--- src/rtl/fetch_buffer.sv ---
// rtl/fetch_buffer.sv - elastic PC/instruction queue between fetch and read stages
module fetch_buffer #(
    parameter int DEPTH = 4
) (
    input  logic                     clk,
    input  logic                     rst_n,
    input  logic [31:0]              PC_in,
    input  logic [31:0]              IR_in,
    input  logic                     v_in,
    output logic                     r_out,
    output logic [31:0]              PC_out,
    output logic [31:0]              IR_out,
    output logic                     v_out,
    input  logic                     r_in,
    input  logic                     flush,
    input  logic                     s_fb,
    output logic [$clog2(DEPTH):0]   level
);
    localparam int AW = $clog2(DEPTH);
    localparam int CW = AW + 1;
    localparam logic [CW-1:0] FULL_CNT = CW'(DEPTH);
    localparam logic [31:0]   NOP      = 32'h0000_0013;

    logic [63:0]   mem [DEPTH];
    logic [AW-1:0] wp;
    logic [AW-1:0] rp;
    logic [CW-1:0] cnt;
    logic          empty;
    logic          push;
    logic          pop;

    assign empty  = (cnt == '0);
    assign r_out  = (cnt < FULL_CNT);
    assign v_out  = !empty && !s_fb && !flush;
    // A flush cycle accepts nothing: the offered pair is on the wrong path.
    assign push   = v_in && r_out && !flush;
    assign pop    = v_out && r_in;
    assign PC_out = empty ? 32'h0 : mem[rp][63:32];
    assign IR_out = empty ? NOP   : mem[rp][31:0];
    assign level  = cnt;

    always_ff @(posedge clk) begin
        if (!rst_n || flush) begin
            wp  <= '0;
            rp  <= '0;
            cnt <= '0;
        end else begin
            if (push) wp <= wp + 1'b1;
            if (pop)  rp <= rp + 1'b1;
            if (push && !pop)
                cnt <= cnt + 1'b1;
            else if (pop && !push)
                cnt <= cnt - 1'b1;
        end
    end

    // Storage carries no reset; cnt alone decides which slots are live.
    always_ff @(posedge clk) begin
        if (rst_n && push)
            mem[wp] <= {PC_in, IR_in};
    end
endmodule

--- config.mk ---
export PLATFORM = ihp-sg13g2
export DESIGN_NAME = fetch_buffer
export DESIGN_NICKNAME = d
export VERILOG_FILES = /design/src/rtl/fetch_buffer.sv
export SDC_FILE = /design/constraint.sdc
export NUM_CORES = 1
export LEC_CHECK = 0
export BUFFER_PORTS_ARGS = -buffer_cell sg13g2_buf_2
export CAP_MARGIN = 20
export CORE_ASPECT_RATIO = 1.5
export CORE_MARGIN = 20
export CORE_UTILIZATION = 30
export CTS_CLUSTER_DIAMETER = 30
export DETAILED_ROUTE_END_ITERATION = 8
export PLACE_DENSITY = 0.57
export SYNTH_ARGS = -nofsm -noshare
export SYNTH_HDL_FRONTEND = slang
export SYNTH_SLANG_ARGS = --single-unit
--- constraint.sdc ---
create_clock -name clk -period 1.25 [get_ports clk]
set_input_delay 0.1875 -clock clk [delete_from_list [all_inputs] [get_ports clk]]
set_output_delay 0.1875 -clock clk [all_outputs]
set_load 0.005 [all_outputs]
==> flow_metrics.py, run 1 <==
metrics = {
    "placed_design": {
        "place_area_um2": 25800,
        "detailed_place_hpwl_mm": 30.2,
        "port_buffers": 138,
        "place_congestion": 0.511,
    },
    "sta": {
        "skew_ns": 0.0159,
        "whs_ns": 0.0877,
        "rsz0062_at_grt": "yes",
        "hold_violations": 0,
        "max_clock_freq_ghz": 0.720,
        "setup_slack_ns": -0.139,
        "report.final.setup_viol": 60,
        "worst_slew_pin_slew_ns": 0.279,
        "period_needed_ns": 1.39,
        "maxSlewHeadroom_pct": 88.9,
        "drv_fanout": 1,
        "final-max-slew-violation-count": 0,
        "layout_worst_path_cycle_share_pct": 111,
    },
    "status": {
        "failing_checks": "max-fanout violations, negative setup slack",
        "status": "finished with violations",
    },
    "critical_path": {
        "critical_path.reg2reg.endpoint": "mem[1][24]$_DFFE_PP_",
        "setup.worst_path.start_class": "flip-flop",
        "cpLargestDelayFamily": "buffers and inverters",
        "critical_path.endpoint": "IR_out[30]",
        "critical_path_depth": 5,
        "reg2regPathDepth": 6,
        "cp_class": "flip-flop to output port",
        "timing.rr.start": "wp[0]$_SDFFE_PP0P_",
        "worst-endpoint-required_ns": 1.06,
        "crit_path_cell_trace": "buf_8, buf_8, mux4_1, nor2b_1, buf_2",
        "timing.critical_path.slowest_cell_delay_ns": 0.26,
        "data_arrival_time_at_the_worst_slack_endpoint_ns": 1.20,
        "crit_path_frequent_cell": "sg13g2_buf_8",
        "cp_num_buf_inv": 3,
        "end_kind": "output port",
        "worst-r2r-setup-slack_ns": 0.10,
        "critical_path.slowest_cell": "sg13g2_mux4_1",
        "cp_max_fo": 7,
    },
    "power_and_ir_drop": {
        "cellPowerDensity_nw_per_um2": 995,
        "static-leakage-power_nw": 2890,
        "worst_ir_drop_vdd_mv": 14.6,
        "report.power.total_w": 0.0313,
    },
    "yosys": {
        "sequential_area_share_after_synthesis_pct": 58.5,
        "avgSynthCellArea_um2": 29.5,
        "synth_cell_types": 28,
        "syn_area_um2": 22200,
        "ys_warn_count": 1,
        "synthCells": 752,
        "synth.ff_latch_count": 265,
    },
    "clocking": {
        "clock_latency_ns": 0.32,
        "clk_transition_reported_paths_ns": 0.02,
        "numCtsBuffers": 85,
        "clk_path_buf_depth": 3,
        "clock-sinks": 265,
        "htree_levels": 4,
        "clock_tree_from_tritoncts": "built",
        "clock_tree.root_cell": "sg13g2_buf_16",
    },
    "floorplanning": {
        "die_w_um": 262,
        "placeableCoreArea_um2": 72900,
        "io-pin-count": 139,
        "fp-row-count": 87,
        "die-height_um": 373,
        "initial_core_util_pct": 30.4,
        "die_area_um2": 97800,
        "tapCellCount": 0,
    },
    "routing": {
        "metal2Wirelength_mm": 22.2,
        "drt-total-wl_mm": 41.5,
        "routed_via_density": 5.24,
        "dr_wl_metal4_um": 144,
        "initialDrtViolationCount": 210,
        "drt_pass1_iterations": 4,
        "routed_wire_length_per_instance_um": 30.7,
        "via_count": 7073,
        "ant_nets": 0,
        "drc": 0,
        "dr_wl_metal3_mm": 19.1,
    },
    "finish": {
        "post-route-cell-area_um2": 31500,
        "layout.cells.most_common": "sg13g2_tiehi",
        "area_growth_pct": 41.9,
        "mostFrequentLayoutCells": "sg13g2_tiehi (265), sg13g2_dfrbpq_1 (259), sg13g2_mux2_1 (256), sg13g2_buf_2 (158), sg13g2_buf_16 (110)",
        "share_of_post_route_cells_with_drive_strength_above_1_pct": 27.9,
        "insertedDiodeCount": 0,
        "final_util_pct": 43.2,
        "num-nets-final": 1369,
    },
    "grt": {
        "wire_length_of_the_first_global_routing_pass_mm": 62.6,
        "globalRoute.totalOverflow": 0,
        "via_count_of_the_first_global_routing_pass": 8294,
        "grt_use_total_pct": 5.70,
        "grt_antenna_before_repair": 0,
        "maximum_number_of_pins_on_one_net_before_global_route_repair": 17,
    },
    "run": {
        "cap_violations": 0,
    },
    "worst_hold_path": {
        "hold_path.class": "input port to flip-flop",
    },
}
-- Yosys cell counts (all sizes together) --
library cell / number / area share (%)
a21oi: 5 / 0.20
xor2: 1 / 0.065
and2: 1 / 0.041
nor2: 10 / 0.33
mux2: 256 / 21
xnor2: 5 / 0.33
nor4: 3 / 0.20
buf: 54 / 4.8
dfrbpq: 265 / 58
nand2: 4 / 0.13
or2: 4 / 0.16
or4: 1 / 0.065
tiehi: 1 / 0.033
nand2b: 2 / 0.082
inv: 3 / 0.074
mux4: 64 / 11
o21ai: 3 / 0.12
nor2b: 63 / 2.6
nand3b: 1 / 0.057
nand3: 2 / 0.082
nor3: 4 / 0.26
-- worst min-delay path by stage --
stage	startpoint	endpoint	depth (start not counted)
after CTS	IR_in[29]	mem[3][29]$_DFFE_PP_	2
after global placement	rp[1]$_SDFFE_PP0P_	flip-flop	2
after global routing	IR_in[1]	mem[1][1]$_DFFE_PP_	2
final	PC_in[3]	mem[3][35]$_DFFE_PP_	2
after detailed placement	mem[0][8]$_DFFE_PP_	mem[0][8]$_DFFE_PP_	1
after floorplan	rp[1]$_SDFFE_PP0P_	flip-flop	2
-- layout make-up --
type,instances,area (um2)
clock buffer,111,4750
timing repair buffer,250,3410
multi-input combinational,429,8200
tie,265,1920
clock inverter,28,187
inverter,3,18.1
sequential,265,13000
fill,4146,41400
-- report_power, final --
part           internal (W)  switching, W
Clock                0.0122       0.00401
Sequential           0.0129      0.000366
Combinational       0.00128      0.000569
Total                0.0264       0.00495
-- repair_timing --
action | 4_1_cts | 5_1_grt
setup buffers | 7 | 9
endpoints found under the setup margin | 65 | 184
endpoints found under the hold margin | 0 | 14
pin swaps | 1 | 3
hold buffers | 0 | 8
gates resized for setup | 40 | 34
-- flip-flops by register name, summed over array words and instances, names as in the netlist, named ones only --
signal,flops
level,3
mem,256
rp,2
wp,2
-- layer usage --
layer   up-vias  GRT usage, %  share of wire (%)
Metal5        -             0                  0
Metal4        0             0               0.35
Metal3       20          9.54                 46
Metal2     3110          13.7                 54
Metal1     3943             -                  -
-- cell families after synthesis --
family | count (synthesis) | share of synthesized area, %
buffers and inverters | 57 | 4.86
AOI/OAI and AO/OA | 8 | 0.327
other | 1 | 0.0327
DFF | 265 | 58.5
xor gates and xnor gates | 6 | 0.392
muxes | 320 | 31.9
and+or+nand+nor | 95 | 4.00
-- per-stage QoR --
stage	TNS (ns)	cells	setup WS, ns
CTS	-9.05	1338	-0.193
global placement	-10.12	1193	-0.108
finish	-4.29	1351	-0.139
global route	-11.71	1351	-0.242
detailed placement	-11.79	1193	-0.116
floorplan	0	1016	0.247
(Power assumes the default switching activity.)
==> run 2: changes to the inputs <==
Settings changed: PLACE_DENSITY 0.57 to 0.46, SLEW_MARGIN set to 40.
==> flow_metrics.py, run 2 (synthesis gave the netlist of run 1 again) <==
metrics = {
    "status": {
        "status": "finished with violations",
        "failing_checks": "max-fanout violations, negative setup slack",
    },
    "finish": {
        "final_util_pct": 43.0,
        "layout.cells.most_common": "sg13g2_tiehi",
        "flip_flop_count_of_the_largest_register_after_layout": 256,
        "largest_register": "mem",
        "area_growth_pct": 41.2,
        "mostFrequentLayoutCells": "sg13g2_tiehi (265), sg13g2_dfrbpq_1 (260), sg13g2_mux2_1 (256), sg13g2_buf_2 (156), sg13g2_buf_16 (110)",
        "fill_cells": 4186,
        "post-route-cell-area_um2": 31400,
        "insertedDiodeCount": 0,
        "share_of_post_route_cells_with_drive_strength_above_1_pct": 28.1,
        "num-nets-final": 1372,
    },
    "clocking": {
        "clk_path_buf_depth": 3,
        "htree_levels": 4,
        "numCtsBuffers": 92,
        "clock_latency_ns": 0.32,
        "clk_transition_reported_paths_ns": 0.02,
        "cts-hold-fix-buffers": 0,
        "clock_tree_from_tritoncts": "built",
        "clock-sinks": 265,
        "clock_tree.root_cell": "sg13g2_buf_16",
    },
    "routing": {
        "dr_wl_metal4_um": 22,
        "metal2Wirelength_mm": 22.6,
        "initialDrtViolationCount": 188,
        "drt-total-wl_mm": 41.9,
        "dr_wl_metal3_mm": 19.2,
        "drt_pass1_iterations": 4,
        "routed_via_density": 5.23,
        "ant_nets": 0,
        "drc": 0,
        "routed_wire_length_per_instance_um": 31.0,
        "via_count": 7068,
    },
    "floorplanning": {
        "die-height_um": 373,
        "placeableCoreArea_um2": 72900,
        "io-pin-count": 139,
        "tapCellCount": 0,
        "initial_core_util_pct": 30.4,
        "die_w_um": 262,
        "die_area_um2": 97800,
        "fp-row-count": 87,
    },
    "power_and_ir_drop": {
        "static-leakage-power_nw": 2890,
        "seqPwrFrac_pct": 42.9,
        "cell_int_power_w": 0.0260,
        "worst_ir_drop_vdd_mv": 16.8,
        "power_frac_comb_pct": 5.9,
        "p_sw_w": 0.00491,
        "clock_power_share_pct": 51.2,
        "p_sw_share_pct": 15.9,
        "cellPowerDensity_nw_per_um2": 985,
    },
    "sta": {
        "period_needed_ns": 1.37,
        "maxSlewHeadroom_pct": 90.1,
        "drv_fanout": 1,
        "final-max-slew-violation-count": 0,
        "max_clock_freq_ghz": 0.731,
        "setup_slack_ns": -0.117,
        "rsz0062_at_grt": "yes",
        "hold_violations": 0,
        "layout_worst_path_cycle_share_pct": 109,
        "worst_slew_pin_slew_ns": 0.249,
        "report.final.setup_viol": 64,
        "skew_ns": 0.00865,
    },
    "grt": {
        "globalRoute.totalOverflow": 0,
        "grt_antenna_before_repair": 0,
        "via_count_of_the_first_global_routing_pass": 8271,
        "grt_use_total_pct": 5.79,
        "maximum_number_of_pins_on_one_net_before_global_route_repair": 17,
        "wire_length_of_the_first_global_routing_pass_mm": 63.2,
    },
    "critical_path": {
        "end_kind": "output port",
        "critical_path.slowest_cell": "sg13g2_dfrbpq_2",
        "crit_path_cell_trace": "buf_16, buf_16, mux4_1, nor2b_2, buf_2",
        "cp_num_buf_inv": 3,
        "worst-endpoint-required_ns": 1.06,
        "cp_max_fo": 8,
        "cp_class": "flip-flop to output port",
        "critical_path_depth": 5,
        "reg2regPathDepth": 8,
        "crit_path_frequent_cell": "sg13g2_buf_16",
        "data_arrival_time_at_the_worst_slack_endpoint_ns": 1.18,
        "setup.worst_path.start_class": "flip-flop",
        "timing.critical_path.slowest_cell_delay_ns": 0.24,
        "cpLargestDelayFamily": "buffers and inverters",
    },
    "run": {
        "cap_violations": 0,
    },
    "placed_design": {
        "port_buffers": 138,
        "place_congestion": 0.506,
        "place_area_um2": 25900,
        "detailed_place_hpwl_mm": 30.6,
    },
    "worst_hold_path": {
        "hold_path.class": "input port to flip-flop",
        "hold_path_depth": 2,
    },
}
==> run 2: cell type report <==
type,instances,area [um2],share of cell area (%)
clock inverter,38,254,0.810
sequential,265,13000,41.4
timing repair buffer,246,3380,10.8
inverter,3,18.1,0.0579
clock buffer,105,4590,14.6
multi-input combinational,429,8200,26.2
tie,265,1920,6.13
==> run 2: final timing paths <==
| kind | startpoint | endpoint | slack [ns] |
|---|---|---|---|
| hold reg to reg | mem[0][63]$_DFFE_PP_ | mem[0][63]$_DFFE_PP_ | 0.31 |
| setup / recovery | flip-flop | IR_out[29] | -0.12 |
| hold / removal | IR_in[15] | mem[1][15]$_DFFE_PP_ | 0.09 |
| setup reg to reg | level[2]$_SDFFE_PP0P_ | mem[2][51]$_DFFE_PP_ | 0.11 |
==> run 2: power groups by stage <==
| stage | combinational [W] | sequential (W) | clock [W] |
|---|---|---|---|
| 2_1_floorplan | 0.00134 | 0.0132 | 0 |
| 3_3_place_gp | 0.00175 | 0.0133 | 0 |
| 3_5_place_dp | 0.00175 | 0.0133 | 0 |
| 4_1_cts | 0.00182 | 0.0133 | 0.0160 |
| 5_1_grt | 0.00199 | 0.0134 | 0.0164 |
| 6_report | 0.00181 | 0.0133 | 0.0158 |
==> run 2: timing repair <==
action,4_1_cts,5_1_grt
resized for setup,49,22
endpoints found under the setup margin,119,167
pin swaps,2,2
setup buffers,14,3
==> run 2: layer usage <==
layer / track usage, % / part of all wire [%] / vias up
Metal2: 13.9 / 54 / 3108
Metal1: - / - / 3954
Metal3: 9.71 / 46 / 6
Metal4: 0 / 0.053 / 0
Metal5: 0 / 0 / -
==> run 2: metrics by stage <==
| step | TNS, ns | power [W] | worst slack, ns | instances | hold slack, ns |
|---|---|---|---|---|---|
| finish | -5.19 | 0.0309 | -0.117 | 1351 | 0.0860 |
| detailed placement | -5.10 | 0.0151 | -0.103 | 1193 | 0.309 |
| floorplan | 0 | 0.0145 | 0.247 | 1016 | 0.293 |
| global route | -13.35 | 0.0318 | -0.265 | 1351 | 0.0155 |
| CTS | -10.46 | 0.0311 | -0.215 | 1349 | 0.0127 |
| global placement | -4.51 | 0.0151 | -0.104 | 1193 | 0.308 |
==> run 2: worst reg2reg max path: cells and delay by family, from the launching register on <==
family	cells	stage delay (ns)
buffers and inverters	5	0.52
flip-flops	1	0.18
AND/OR/NAND/NOR	2	0.18
multiplexers	1	0.16
